### src/rtl/seller_pkg.sv
// seller_pkg: coin codes, coin values and FSM state encodings shared by the seller_ctrl slice
package seller_pkg;
  typedef enum logic [1:0] {
    COIN_1   = 2'b00,
    COIN_5   = 2'b01,
    COIN_10  = 2'b10,
    COIN_BAD = 2'b11
  } coin_e;
  localparam logic [3:0] VAL_1 = 4'd1;
  localparam logic [3:0] VAL_5 = 4'd5;
  localparam logic [3:0] VAL_10 = 4'd10;
  localparam logic [2:0] ST_IDLE = 3'd0;
  localparam logic [2:0] ST_COLLECT = 3'd1;
  localparam logic [2:0] ST_VEND = 3'd2;
  localparam logic [2:0] ST_CHANGE = 3'd3;
  localparam logic [2:0] ST_DONE = 3'd4;
  function automatic logic [3:0] coin_value(input logic [1:0] t);
    return t == COIN_1 ? VAL_1 : t == COIN_5 ? VAL_5 : t == COIN_10 ? VAL_10 : 4'd0;
  endfunction
endpackage

### src/rtl/seller_change.sv
// seller_change: greedy change dispenser, one registered coin pulse (10, 5, then 1) per cycle
// Ports: clk/rst_n (async active-low); load_i/amt_i load a new amount; chg_*_o one-hot coin
// pulses; chg_done_o high while the remaining amount is zero.
module seller_change
  import seller_pkg::*;
#(
  parameter int W = 8
) (
  input  logic         clk,
  input  logic         rst_n,
  input  logic         load_i,
  input  logic [W-1:0] amt_i,
  output logic         chg_one_o,
  output logic         chg_five_o,
  output logic         chg_ten_o,
  output logic         chg_done_o
);
  logic [W-1:0] amt_q, amt_d, cur, coin;
  // The first coin is issued on the same edge as the load so pulses line up with CHANGE cycles.
  always_comb begin
    cur = load_i ? amt_i : amt_q;
    coin = cur >= W'(VAL_10) ? W'(VAL_10) : cur >= W'(VAL_5) ? W'(VAL_5) : cur != '0 ? W'(VAL_1) : '0;
    amt_d = cur - coin;
  end
  always_ff @(posedge clk or negedge rst_n) begin
    if (!rst_n) begin
      amt_q <= '0;
      chg_one_o <= 1'b0;
      chg_five_o <= 1'b0;
      chg_ten_o <= 1'b0;
    end else begin
      amt_q <= amt_d;
      chg_one_o <= coin == W'(VAL_1);
      chg_five_o <= coin == W'(VAL_5);
      chg_ten_o <= coin == W'(VAL_10);
    end
  end
  assign chg_done_o = amt_q == '0;
endmodule

### src/rtl/seller_ctrl.sv
// seller_ctrl: ticket seller sequencer (request latch, coin credit, ticket pulses, greedy change)
// Ports: sel_*_i request, coin_*_i coin acceptor, cancel_i abort; busy_o, credit_o, ticket_pulse_o,
// chg_{one,five,ten}_o, coin_rej_o, done_o, err_o are all registered.
// Build option: define SELLER_CTRL_TIMEOUT_EN to auto-cancel after TIMEOUT_CYC idle COLLECT cycles.
module seller_ctrl
  import seller_pkg::*;
#(
  parameter int PRICE_W = 4,
  parameter int CREDIT_W = 8,
  parameter int TIMEOUT_CYC = 100
) (
  input  logic                clk,
  input  logic                rst_n,
  input  logic                sel_valid_i,
  input  logic [PRICE_W-1:0]  sel_price_i,
  input  logic [1:0]          sel_qty_i,
  input  logic                coin_valid_i,
  input  logic [1:0]          coin_type_i,
  input  logic                cancel_i,
  output logic                busy_o,
  output logic [CREDIT_W-1:0] credit_o,
  output logic                ticket_pulse_o,
  output logic                chg_one_o,
  output logic                chg_five_o,
  output logic                chg_ten_o,
  output logic                coin_rej_o,
  output logic                done_o,
  output logic                err_o
);
  logic [2:0] state_q, state_d;
  logic [CREDIT_W-1:0] credit_q, credit_d, total_q, total_d, credit_acc, change_amt, amt;
  logic [CREDIT_W:0] sum;
  logic [1:0] qty_q, qty_d;
  logic accept, paid, load, err_d, tmo_hit, chg_done;
  always_comb begin
    // The extra sum bit flags a coin that would push credit past its maximum.
    sum = {1'b0, credit_q} + (CREDIT_W + 1)'(coin_value(coin_type_i));
    accept = coin_valid_i && state_q == ST_COLLECT && coin_type_i != COIN_BAD && !sum[CREDIT_W];
    credit_acc = accept ? sum[CREDIT_W-1:0] : credit_q;
    paid = credit_q >= total_q;
    change_amt = credit_q - total_q;
    state_d = state_q;
    credit_d = credit_q;
    total_d = total_q;
    qty_d = qty_q;
    load = 1'b0;
    amt = credit_acc;
    err_d = 1'b0;
    case (state_q)
      ST_IDLE: if (sel_valid_i) begin
        if (sel_price_i != '0 && sel_qty_i != '0) begin
          total_d = CREDIT_W'(sel_price_i) * CREDIT_W'(sel_qty_i);
          qty_d = sel_qty_i;
          credit_d = '0;
          state_d = ST_COLLECT;
        end else err_d = 1'b1;
      end
      ST_COLLECT: begin
        credit_d = credit_acc;
        if (paid) state_d = ST_VEND;
        else if (cancel_i || tmo_hit) begin
          // Refund includes a coin accepted in the same cycle as the cancel.
          err_d = tmo_hit;
          load = credit_acc != '0;
          state_d = load ? ST_CHANGE : ST_DONE;
        end
      end
      ST_VEND: begin
        qty_d = qty_q - 2'd1;
        if (qty_q == 2'd1) begin
          amt = change_amt;
          load = change_amt != '0;
          state_d = load ? ST_CHANGE : ST_DONE;
        end
      end
      ST_CHANGE: state_d = chg_done ? ST_DONE : ST_CHANGE;
      ST_DONE: begin
        credit_d = '0;
        state_d = ST_IDLE;
      end
      default: state_d = ST_IDLE;
    endcase
  end
`ifdef SELLER_CTRL_TIMEOUT_EN
  localparam int TW = $clog2(TIMEOUT_CYC + 1);
  logic [TW-1:0] tmo_q;
  assign tmo_hit = state_q == ST_COLLECT && !accept && tmo_q == TW'(TIMEOUT_CYC - 1);
  always_ff @(posedge clk or negedge rst_n) begin
    if (!rst_n) tmo_q <= '0;
    else tmo_q <= (state_q != ST_COLLECT || accept) ? '0 : tmo_q + TW'(1);
  end
`else
  logic unused_tmo;
  assign unused_tmo = ^TIMEOUT_CYC;
  assign tmo_hit = 1'b0;
`endif
  always_ff @(posedge clk or negedge rst_n) begin
    if (!rst_n) begin
      state_q <= ST_IDLE;
      credit_q <= '0;
      total_q <= '0;
      qty_q <= '0;
      busy_o <= 1'b0;
      ticket_pulse_o <= 1'b0;
      coin_rej_o <= 1'b0;
      done_o <= 1'b0;
      err_o <= 1'b0;
    end else begin
      state_q <= state_d;
      credit_q <= credit_d;
      total_q <= total_d;
      qty_q <= qty_d;
      busy_o <= state_d != ST_IDLE;
      ticket_pulse_o <= state_d == ST_VEND;
      coin_rej_o <= coin_valid_i && !accept;
      done_o <= state_d == ST_DONE;
      err_o <= err_d;
    end
  end
  assign credit_o = credit_q;
  seller_change #(.W(CREDIT_W)) u_change (
    .clk(clk),
    .rst_n(rst_n),
    .load_i(load),
    .amt_i(amt),
    .chg_one_o(chg_one_o),
    .chg_five_o(chg_five_o),
    .chg_ten_o(chg_ten_o),
    .chg_done_o(chg_done)
  );
endmodule

### config.mk
export PLATFORM = asap7
export DESIGN_NAME = seller_ctrl
export DESIGN_NICKNAME = d
export VERILOG_FILES = /design/src/rtl/seller_pkg.sv /design/src/rtl/seller_change.sv /design/src/rtl/seller_ctrl.sv
export SDC_FILE = /design/constraint.sdc
export NUM_CORES = 1
export LEC_CHECK = 0
export ABC_AREA = 1
export BUFFER_PORTS_ARGS = -buffer_cell BUFx2_ASAP7_75t_R
export CORE_MARGIN = 2.5
export CORE_UTILIZATION = 55
export CORNER = BC
export CTS_CLUSTER_DIAMETER = 25
export DETAILED_ROUTE_END_ITERATION = 12
export PLACE_DENSITY = 0.79
export SLEW_MARGIN = 20
export SYNTH_ARGS = -nofsm -noshare
export SYNTH_HDL_FRONTEND = slang
export SYNTH_HIERARCHICAL = 1
export SYNTH_MINIMUM_KEEP_SIZE = 0
export SYNTH_SLANG_ARGS = --single-unit
### constraint.sdc
# times in ps, capacitances in fF
create_clock -name clk -period 510 [get_ports clk]
set_clock_uncertainty 15 [all_clocks]
set_input_delay 102 -clock clk [delete_from_list [all_inputs] [get_ports clk]]
set_output_delay 102 -clock clk [all_outputs]
set_load 5 [all_outputs]
==> metrics.md, run 1 <==
| Metric | Value |
|---|---|
| Status | `finished, final reports clean` |
| Sw Share | `0.497` |
| Critical Path Start Type | `input pin` |
| Netlist cell types | `40` |
| Routed wire per std cell | `roughly 1.7 um` |
| Final cell count without fillers | `roughly 500` |
| Final setup viols | `0` |
| Area grow syn2layout | `12.8%` |
| Syn Std Cell Area | `45.3 um2` |
| Pint | `slightly above 500 uW` |
| Clock slew seen by the registers of the worst setup and hold paths | `approximately 23 ps` |
| Placed instance count | `between 400 and 500` |
| Crit path kind | `in2reg` |
| Hold_ws | `between 30 and 40 ps` |
| Top-Level Pins | `29` |
| Worst-Margin Slew | `roughly 120 ps` |
| Dpl ws | `-12.1 ps` |
| Placed instance area | `between 50 and 60 um2` |
| Most used cell, CP | `NAND2x1` |
| Largest cells by area after synthesis | `DFFASRHQNx1 (28%), NOR2x1 (7.1%), NAND2x1 (7.0%)` |
| Vias/cell | `around 6.3` |
| Cts bufs inserted | `5` |
| Max-cap violations | `0` |
| H-Tree Depth | `2` |
| Final Power | `1.01 mW` |
| Reg2Reg Setup Slack | `37 ps` |
| Congestion Overflow GR | `0` |
| VDD IR max | `around 4000 uV` |
| Core Region | `approximately 80 um2` |
| Clock Sinks | `34` |
| Hold Fails Final Rpt | `0` |
| Warnings, synthesis | `33` |
| CP max FO | `13` |
| Worst setup path endpoint | `u_change/amt_q[7]` |
| RSZ-0062 raised after global routing | `no` |
| Yosys top cell area share | `0.285` |
| Initial core utilization | `0.581` |
| Worst path top cell family by delay | `simple AND/OR/NAND/NOR gates` |
| Slowest cell delay on critical path | `roughly 34 ps` |
| Worst path slowest cell | `AOI21x1` |
| First-pass GRT wire length | `1410 um` |
| 1st-iter DRT viols | `slightly above 70` |
| Rel. slew slack | `0.638` |
| Final Cycle Share | `0.953` |
| Largest net degree at the start of global routing | `35` |
| Clock Power Share | `0.057` |
| Final instance area | `between 50 and 60 um2` |
| Gate power share | `0.740` |
| Deepest clock path buffer count | `2` |
| Most area-hungry cell type in the Yosys netlist | `DFFASRHQNx1` |
| Share of cells above drive strength 1 | `0.312` |
| Worst path bufs/invs | `5` |
| Syn Area/Cell | `0.127 um2` |
| Post-synthesis register bit count | `34` |
| Clock Tree Root | `BUFx2` |
| DRC | `0` |
| Commonest cells after routing, fill and taps aside | `INVx1 (46), NOR2x1 (37), NAND2x1 (36)` |
| Sequential share of power | `0.203` |
| Setup ws final | `between 20 and 25 ps` |
| Worst setup path start | `coin_type_i[1]` |
| Critical Path Sink Type | `flop` |
| WP depth | `25` |
| Required time of the critical path | `slightly above 500 ps` |
| Vias | `3111` |
| GRT Total Usage | `0.0537` |
| CP arrival | `495 ps` |
| R2R cell count | `23` |
| Fin. max-slew vios | `0` |
| Tightest Hold Check Type | `reg2reg` |
| Post_cts resized | `0` |
| Min cycle time layout | `486 ps` |
| Port bufs | `28` |
| GPL Wtd Cong | `a little under 0.6` |
| Psw | `~500 uW` |
| Die Height | `14.1 um` |
| RR Startpoint | `state_q[0]` |
| Initial DRT Pass Iterations | `4` |
| Die area | `a little under 200 um2` |
| N_diodes | `0` |
| Worst skew pair latency | `38 ps` |
| PwrDens | `roughly 20000 nW/um2` |
| RR Endpoint | `u_change/amt_q[7]` |
| Post-route ant nets | `0` |
| Most common cell after layout, fill and taps aside | `INVx1` |
| Vias in the first global route | `just over 3000` |
| Leakage | `approximately 30 nW` |
| Fmax | `2060 MHz` |
| Mapped Cells | `~360` |
| Setup bufs post-CTS | `0` |
| Register area share after synthesis | `0.285` |
| Final HPWL DP | `715 um` |
| DIE WIDTH | `between 10 and 15 um` |
| Drt total wl | `846 um` |
| Fillcell total | `446` |
| Hold_buf cts | `0` |
| # rows | `32` |
| # nets final | `about 450` |
| CTS tree | `built` |
## worst reg2reg max path, stage by stage, from the launching register on
cell and delay, ps:
DFFASRHQNx1 60, NOR2x1 17, AND2x2 28, AND3x1 30, INVx2 8, AOI21x1 33, NAND2x1 13, NAND2x1 16
NOR2x1 17, NAND2x2 12, OAI21x1 10, NAND2x1 22, BUFx6f 25, NAND2x2 12, INVx2 6, NOR2x1 7
NAND2x1 14, NOR2x2 16, NAND3x1 25, INVx2 11, NOR2x2 11, AO21x2 20, OR2x2 17, AND2x4 13
## state kept, by name, indices dropped and copies added (netlist names)
name and cells:
busy_o 1, u_change/chg_one_o 1, state_q 2, coin_rej_o 1, credit_o 8, u_change/chg_five_o 1
qty_q 2, u_change/chg_ten_o 1, total_q 6, err_o 1, done_o 1, u_change/amt_q 8
ticket_pulse_o 1
## layer usage
layer | share of wire | routed length (um) | global-route usage
M7 | 0 | 0 | 0
M6 | 0 | 0 | 0
M5 | 0.019 | 16 | 0.0123
M4 | 0.098 | 83 | 0.0193
M3 | 0.50 | 419 | 0.109
M2 | 0.39 | 326 | 0.120
## worst min path at each step
| stage | start | end | slack, ps | cells past startpoint |
|---|---|---|---|---|
| 5_1_grt | total_q[4] | total_q[4] | 36 | 1 |
| 2_1_floorplan | total_q[4] | total_q[4] | 31 | 1 |
| 4_1_cts | total_q[4] | total_q[4] | 35 | 1 |
| 6_report | total_q[4] | total_q[4] | 34 | 1 |
| 3_3_place_gp | total_q[4] | total_q[4] | 33 | 1 |
| 3_5_place_dp | total_q[4] | total_q[4] | 34 | 1 |
## power by group through the flow
stage	clock network, mW	logic (mW)	registers, mW
6_report	0.0574	0.744	0.205
5_1_grt	0.0614	0.774	0.208
4_1_cts	0.0583	0.745	0.204
3_5_place_dp	0	0.743	0.207
3_3_place_gp	0	0.737	0.206
2_1_floorplan	0	0.676	0.200
## Yosys cell counts
master / count
AND2x2: 22
AND2x4: 3
AND3x1: 15
AND4x1: 1
AND5x1: 2
AO21x1: 18
AO21x2: 2
AO22x1: 6
AO32x1: 2
AOI211x1: 1
AOI21x1: 19
BUFx12f: 3
BUFx2: 3
BUFx6f: 1
DFFASRHQNx1: 34
FAx1: 3
INVx1: 46
INVx2: 10
INVx3: 1
INVx4: 1
MAJx2: 2
NAND2x1: 36
NAND2x2: 5
NAND3x1: 6
NAND3x2: 1
NOR2x1: 37
NOR2x2: 8
NOR3x1: 2
OA211x2: 2
OA21x2: 8
OA22x2: 1
OAI21x1: 26
OAI22x1: 3
OR2x2: 2
OR2x4: 1
OR4x1: 3
TIEHIx1: 2
XNOR2x2: 6
XOR2x1: 1
XOR2x2: 13
## stage by stage
stage / TNS [ps] / util
after floorplan: 0 / -
after global placement: -5.40 / 0.648
after detailed placement: -27.0 / 0.648
after CTS: 0 / 0.656
after global routing: 0 / 0.656
final: 0 / 0.656
## final cells by class
| cell class | instances | area [um2] | share of cell area |
|---|---|---|---|
| Multi-Input combinational cell | 257 | 28.4 | 0.556 |
| Sequential cell | 34 | 12.9 | 0.252 |
| Timing Repair Buffer | 39 | 3.06 | 0.0599 |
| Inverter | 58 | 2.76 | 0.0539 |
| Tap cell | 64 | 1.87 | 0.0365 |
| Tie cell | 34 | 1.49 | 0.0291 |
| Clock buffer | 6 | 0.539 | 0.0106 |
| Clock inverter | 1 | 0.0729 | 0.00143 |
## logic make-up (layout without fill, tap and decap cells)
| logic type | Yosys count | in the layout | synth area share |
|---|---|---|---|
| flip-flops | 34 | 34 | 0.285 |
| buffers and inverters | 65 | 104 | 0.0863 |
| AND/OR/NAND/NOR | 144 | 144 | 0.319 |
| XOR/XNOR | 20 | 20 | 0.0711 |
| AO/OA/AOI/OAI | 88 | 88 | 0.218 |
| other | 2 | 34 | 0.00193 |
| adder cells (fa/ha/maj) | 5 | 5 | 0.0193 |
No activity file was read; power rests on OpenSTA's default activity.
==> run 2: changes to the inputs <==
--- a/config.mk
+++ b/config.mk
@@ -7,12 +7,13 @@
 export LEC_CHECK = 0
 export ABC_AREA = 1
 export BUFFER_PORTS_ARGS = -buffer_cell BUFx2_ASAP7_75t_R
+export CORE_ASPECT_RATIO = 0.75
 export CORE_MARGIN = 2.5
-export CORE_UTILIZATION = 55
+export CORE_UTILIZATION = 50
 export CORNER = BC
 export CTS_CLUSTER_DIAMETER = 25
 export DETAILED_ROUTE_END_ITERATION = 12
-export PLACE_DENSITY = 0.79
+export PLACE_DENSITY = 0.73
 export SLEW_MARGIN = 20
 export SYNTH_ARGS = -nofsm -noshare
 export SYNTH_HDL_FRONTEND = slang
==> metrics.md, run 2 (synthesis gave the netlist of run 1 again) <==
| Metric | Value |
|---|---|
| Fillcell total | `460 (was 446)` |
| M4 Use GR | `0.0234 (was 0.0193)` |
| Die area | `212 um2 (was 198 um2)` |
| Final HPWL DP | `709 um (was 715 um)` |
| Initial core utilization | `0.530 (was 0.581)` |
| Leakage | `30.7 nW (was 29.7 nW)` |
| Post_cts resized | `0 (unchanged)` |
| Vias/cell | `6.47 (was 6.31)` |
| Area grow syn2layout | `14.5% (was 12.8%)` |
| Max-cap violations | `0 (unchanged)` |
| Tightest Hold Check Type | `reg2reg (unchanged)` |
| N_diodes | `0 (unchanged)` |
| M3 usage in global routing | `0.0886 (was 0.109)` |
| Deepest clock path buffer count | `2 (unchanged)` |
| Final setup viols | `0 (unchanged)` |
| Worst path slowest cell | `BUFx2 (was AOI21x1)` |
| Congestion Overflow GR | `0 (unchanged)` |
| Top Usage Layer GRT | `M2 (unchanged)` |
| Critical Path Sink Type | `flop (unchanged)` |
| Sw Share | `0.480 (was 0.497)` |
| Die Height | `13.2 um (was 14.1 um)` |
| Slowest cell delay on critical path | `26 ps (was 34 ps)` |
| Critical Path Start Type | `input pin (unchanged)` |
| First-pass GRT wire length | `1400 um (was 1410 um)` |
| Hold_ws | `33.8 ps (was 34.4 ps)` |
| DIE WIDTH | `16.0 um (was 14.1 um)` |
| Reg2Reg Setup Slack | `55 ps (was 37 ps)` |
| Sequential share of power | `0.195 (was 0.203)` |
| Crit path kind | `in2reg (unchanged)` |
| Clock slew seen by the registers of the worst setup and hold paths | `15 ps (was 23 ps)` |
| GRT Total Usage | `0.0494 (was 0.0537)` |
| Gate power share | `0.726 (was 0.740)` |
| Initial DRT Pass Iterations | `3 (was 4)` |
| VDD IR max | `5370 uV (was 3990 uV)` |
| Port bufs | `28 (unchanged)` |
| Vias | `3191 (was 3111)` |
| H-Tree Depth | `2 (unchanged)` |
| CP max FO | `11 (was 13)` |
| # nets final | `450 (was 445)` |
| Hold_buf cts | `0 (unchanged)` |
| Status | `finished, final reports clean (unchanged)` |
| Final Cycle Share | `0.928 (was 0.953)` |
| Commonest cells after routing, fill and taps aside | `INVx1 (46), NOR2x1 (37), NAND2x1 (36) (unchanged)` |
| Fin. max-slew vios | `0 (unchanged)` |
| Worst path cell trace | `BUFx2, INVx2, NOR2x1, OAI21x1, OAI21x1, AOI21x1, BUFx6f, NAND2x1, NAND2x1, NOR2x1, NAND2x2, OAI21x1, NAND2x1, BUFx6f, BUFx6f, AND2x2, NOR2x2, AND2x4, NAND3x1, INVx2, NOR2x2, AO21x2, OR2x2, AND2x4` |
| Most common cell after layout, fill and taps aside | `INVx1 (unchanged)` |
| Post-route ant nets | `0 (unchanged)` |
| Setup bufs post-CTS | `0 (unchanged)` |
| M2 usage | `0.119 (was 0.120)` |
| Share of cells above drive strength 1 | `0.322 (was 0.312)` |
| Psw | `504 uW (was 500 uW)` |
| PwrDens | `20200 nW/um2 (was 19700 nW/um2)` |
| Min cycle time layout | `473 ps (was 486 ps)` |
| Clock Tree Root | `BUFx4 (was BUFx2)` |
| Pint | `545 uW (was 505 uW)` |
| Drt total wl | `855 um (was 846 um)` |
| Clock Power Share | `0.078 (was 0.057)` |
| Dpl ws | `0.419 ps (was -12.1 ps)` |
| Clock Sinks | `34 (unchanged)` |
| Setup ws final | `36.6 ps (was 23.7 ps)` |
| Worst skew pair latency | `42 ps (was 38 ps)` |
| Hold Path Cell Cnt | `1 (unchanged)` |
| Vias in the first global route | `2895 (was 3034)` |
| Required time of the critical path | `523 ps (was 519 ps)` |
| Rel. slew slack | `0.638 (about the same)` |
| CP arrival | `486 ps (was 495 ps)` |
| Core Region | `85.4 um2 (was 77.9 um2)` |
| HP Start | `total_q[4] (unchanged)` |
| Top-Level Pins | `29 (unchanged)` |
| # rows | `29 (was 32)` |
| Routed wire per std cell | `1.73 um (was 1.72 um)` |
| R2R cell count | `23 (unchanged)` |
| Fmax | `2110 MHz (was 2060 MHz)` |
| Post-layout util | `0.607 (was 0.656)` |
| Worst-Margin Slew | `116 ps (about the same)` |
| RR Endpoint | `u_change/amt_q[7] (unchanged)` |
| GPL Wtd Cong | `0.576 (was 0.578)` |
| Largest net degree at the start of global routing | `35 (unchanged)` |
| CTS tree | `built (unchanged)` |
| TNS Setup | `0 ps (unchanged)` |
| DRC | `0 (unchanged)` |
| Hold Fails Final Rpt | `0 (unchanged)` |
| Cts bufs inserted | `5 (unchanged)` |
| RSZ-0062 raised after global routing | `no (unchanged)` |
| Worst Hold Path EP | `total_q[4] (unchanged)` |
| RR Startpoint | `credit_o[3] (was state_q[0])` |
| Final Power | `1.05 mW (was 1.01 mW)` |
| 1st-iter DRT viols | `53 (was 72)` |
-- run 2: cell count changes in the layout (fill, tap and decap cells not counted), sizes merged --
| cell | previous run | this run |
|---|---|---|
| INV | 59 | 58 |
| BUF | 45 | 52 |
-- run 2: critical path: cells and delay by family --
kind	cells	cell delay, ps
AND/OR/NAND/NOR	13	189
AO/OA/AOI/OAI	5	76
buffers and inverters	6	111
-- run 2: routing by layer --
layer / routed length (um) / part of all wire
M2: 356 / 0.42
M3: 382 / 0.45
M4: 100 / 0.12
M5: 14 / 0.016
M6: 0 / 0
M7: 0 / 0
-- run 2: worst max-delay path by stage --
| stage | start | end |
|---|---|---|
| 3_5_place_dp | coin_type_i[1] | u_change/amt_q[7] |
| 4_1_cts | coin_type_i[1] | u_change/amt_q[7] |
| 6_report | coin_type_i[1] | u_change/amt_q[7] |
| 3_3_place_gp | coin_type_i[1] | u_change/amt_q[7] |
| 5_1_grt | coin_type_i[1] | u_change/amt_q[4] |
| 2_1_floorplan | coin_type_i[0] | u_change/amt_q[7] |
-- run 2: area by class of cell --
type,count,area [um2],area share
multi-input combinational,257,28.4,0.548
timing repair buffer,44,3.62,0.0697
sequential,34,12.9,0.249
inverter,58,2.76,0.0531
tie,34,1.49,0.0287
clock buffer,8,0.991,0.0191
tap,58,1.69,0.0326
-- run 2: power by group through the flow --
stage	Clock (mW)	Combinational [mW]	Sequential, mW
after floorplan	0	0.676	0.200
after global placement	0	0.759	0.207
after detailed placement	0	0.763	0.207
after CTS	0.0832	0.765	0.205
after global routing	0.0869	0.797	0.208
final	0.0821	0.762	0.205
-- run 2: through the flow --
step                cell area, um2  instances
floorplan                     46.7        390
global route                  51.8        493
CTS                           51.8        493
detailed placement            50.9        485
finish                        51.8        493
global placement              50.9        485
==> run 3: changes to the inputs <==
--- a/config.mk
+++ b/config.mk
@@ -13,7 +13,7 @@
 export CORNER = BC
 export CTS_CLUSTER_DIAMETER = 25
 export DETAILED_ROUTE_END_ITERATION = 12
-export PLACE_DENSITY = 0.73
+export PLACE_DENSITY = 0.7
 export SLEW_MARGIN = 20
 export SYNTH_ARGS = -nofsm -noshare
 export SYNTH_HDL_FRONTEND = slang
==> constraint.sdc (replaced) <==
# times in ps, capacitances in fF
create_clock -name clk -period 490 [get_ports clk]
set_clock_uncertainty 15 [all_clocks]
set_input_delay 98 -clock clk [delete_from_list [all_inputs] [get_ports clk]]
set_output_delay 98 -clock clk [all_outputs]
set_load 5 [all_outputs]
==> metrics.md, run 3 (synthesis gave the netlist of run 1 again) <==
| Metric | Value |
|---|---|
| Slowest cell delay on critical path | `26 ps (about the same)` |
| Worst path cell trace | `BUFx2, INVx2, NOR2x1, OAI21x1, OAI21x1, AOI21x1, BUFx3, NAND2x1, NAND2x1, NOR2x2, NAND2x2, OAI21x1, NAND2x2, BUFx6f, NOR2x2, NOR2x1, NAND2x1, NOR2x2, NAND3x2, BUFx3, AOI21x1, OAI21x1, AOI21x1, XOR2x1 (was BUFx2, INVx2, NOR2x1, OAI21x1, OAI21x1, AOI21x1, BUFx6f, NAND2x1, NAND2x1, NOR2x1, NAND2x2, OAI21x1, NAND2x1, BUFx6f, BUFx6f, AND2x2, NOR2x2, AND2x4, NAND3x1, INVx2, NOR2x2, AO21x2, OR2x2, AND2x4)` |
| Fillcell total | `507 (was 460)` |
| GRT Total Usage | `0.0519 (was 0.0494)` |
| Core Region | `85.4 um2 (unchanged)` |
| Commonest cells after routing, fill and taps aside | `INVx1 (46), NOR2x1 (37), NAND2x1 (35) (was INVx1 (46), NOR2x1 (37), NAND2x1 (36))` |
| Area grow syn2layout | `17.2% (was 14.5%)` |
| Seq. cell area | `12.9 um2 (unchanged)` |
| Worst path bufs/invs | `5 (was 6)` |
| RSZ-0062 raised after global routing | `no (unchanged)` |
| Rel. slew slack | `0.639 (was 0.638)` |
| Port bufs | `28 (unchanged)` |
| Routed wire per std cell | `1.74 um (was 1.73 um)` |
| Hold Fails Final Rpt | `0 (unchanged)` |
| Largest net degree at the start of global routing | `35 (unchanged)` |
| Tightest Hold Check Type | `reg2reg (unchanged)` |
| Critical Path Start Type | `input pin (unchanged)` |
| Worst skew pair latency | `41 ps (was 42 ps)` |
| Final setup viols | `0 (unchanged)` |
| Fmax | `2200 MHz` |
| Clock slew seen by the registers of the worst setup and hold paths | `15 ps (about the same)` |
| N_diodes | `0 (unchanged)` |
| DR WL M4 | `90 um (was 100 um)` |
| Vias | `3193 (was 3191)` |
| CTS tree | `built (unchanged)` |
| Congestion Overflow GR | `0 (unchanged)` |
| Area of the multi-input gates | `28.6 um2 (was 28.4 um2)` |
| Final Cycle Share | `0.929` |
| Clock Tree Root | `BUFx4 (unchanged)` |
| CP arrival | `467 ps (was 486 ps)` |
| DRC | `0 (unchanged)` |
| # rows | `29 (unchanged)` |
| Worst-Margin Slew | `115 ps (was 116 ps)` |
| # nets final | `465 (was 450)` |
| Post_cts resized | `0 (unchanged)` |
| Deepest clock path buffer count | `2 (unchanged)` |
| Post-route ant nets | `0 (unchanged)` |
| Vias/cell | `6.29 (was 6.47)` |
| Leakage | `32.0 nW (was 30.7 nW)` |
| Share of cells above drive strength 1 | `0.349 (was 0.322)` |
| Min cycle time layout | `455 ps` |
| Worst path slowest cell | `BUFx2 (unchanged)` |
| DRT M2 WL | `390 um (was 356 um)` |
| H-Tree Depth | `2 (unchanged)` |
| Most common cell after layout, fill and taps aside | `INVx1 (unchanged)` |
| Cts bufs inserted | `5 (unchanged)` |
| Top-Level Pins | `29 (unchanged)` |
| WL M3 | `396 um (was 382 um)` |
| Initial core utilization | `0.530 (unchanged)` |
| Fin. max-slew vios | `0 (unchanged)` |
| Clock Sinks | `34 (unchanged)` |
| Worst path top cell family by delay | `simple AND/OR/NAND/NOR gates (unchanged)` |
| First-pass GRT wire length | `1460 um (was 1400 um)` |
| Crit path kind | `in2reg (unchanged)` |
| Setup bufs post-CTS | `0 (unchanged)` |
| Status | `finished, final reports clean (unchanged)` |
| Hold_ws | `34.0 ps (was 33.8 ps)` |
| CP max FO | `9 (was 11)` |
| Critical Path Sink Type | `flop (unchanged)` |
| 1st-iter DRT viols | `43 (was 53)` |
| Hold_buf cts | `0 (unchanged)` |
| Die Height | `13.2 um (unchanged)` |
| Initial DRT Pass Iterations | `3 (unchanged)` |
| Most used cell, CP | `OAI21x1` |
| Drt total wl | `886 um (was 855 um)` |
| Die area | `212 um2 (unchanged)` |
| DIE WIDTH | `16.0 um (unchanged)` |
| Required time of the critical path | `502 ps (was 523 ps)` |
| Vias in the first global route | `3035 (was 2895)` |
| GPL Wtd Cong | `0.556 (was 0.576)` |
| TNS Setup | `0 ps (unchanged)` |
| VDD IR max | `4650 uV (was 5370 uV)` |
| Final HPWL DP | `753 um (was 709 um)` |
| PwrDens | `20900 nW/um2 (was 20200 nW/um2)` |
| Max-cap violations | `0 (unchanged)` |
==> run 3: changes by cell type in the layout (fill, tap and decap cells not counted) <==
cell | previous run | this run
BUFx3 | 13 | 28
BUFx12 | 1 | 0
BUFx2 | 29 | 30
BUFx8 | 1 | 0
INVx3 | 1 | 2
NAND2x1 | 36 | 35
NAND2x2 | 5 | 6
NAND3x1 | 6 | 5
NAND3x2 | 1 | 2
==> run 3: power breakdown <==
group / leakage (nW) / switching, mW / internal [mW]
sequential: 3.78 / 0.0509 / 0.162
combinational: 27.7 / 0.449 / 0.378
clock: 0.516 / 0.0355 / 0.0307
==> run 3: final cells by class <==
| class | instances | share of cell area |
|---|---|---|
| clock buffer | 7 | 0.0124 |
| clock inverter | 1 | 0.00137 |
| inverter | 58 | 0.0519 |
| multi-input combinational | 257 | 0.539 |
| sequential | 34 | 0.243 |
| tap | 58 | 0.0319 |
| tie | 34 | 0.0280 |
| timing repair buffer | 59 | 0.0928 |
==> run 3: final timing paths <==
path	startpoint	cells after the start	slack [ps]	endpoint
max reg2reg	credit_o[3]	22	43	u_change/amt_q[2]
min reg2reg	total_q[4]	1	34	total_q[4]
min in group asynchronous	rst_n	1	59	u_change/chg_five_o
min	total_q[4]	1	34	total_q[4]
max	coin_type_i[1]	24	35	u_change/amt_q[4]
max in group asynchronous	rst_n	1	377	credit_o[4]
==> run 3: stage by stage <==
stage                     utilization  power [mW]  setup slack, ps  instance area (um2)  instances
after floorplan                     -       0.918            -2.02                 46.9        390
after global placement          0.613        1.04             2.23                 52.4        500
after detailed placement        0.613        1.05            -3.85                 52.4        500
after CTS                       0.622        1.11             38.5                 53.1        508
after global routing            0.622        1.15             24.2                 53.1        508
final                           0.622        1.11             34.6                 53.1        508
==> run 3: routing by layer <==
metal  vias to the layer above  share of wire  track usage
M5                           0          0.010      0.00598
M7                           -              0            0
M2                        1762           0.44        0.125
M6                           0              0            0
M3                         126           0.45       0.0957
M4                          16           0.10       0.0243
M1                        1289              -            -
==> run 3: worst reg2reg max path, delay by kind of cell (launching register included) <==
kind	cells	stage delay [ps]
xor+xnor	2	52
flops	1	60
compound gates	6	82
buf+inv	4	87
simple gates	10	137
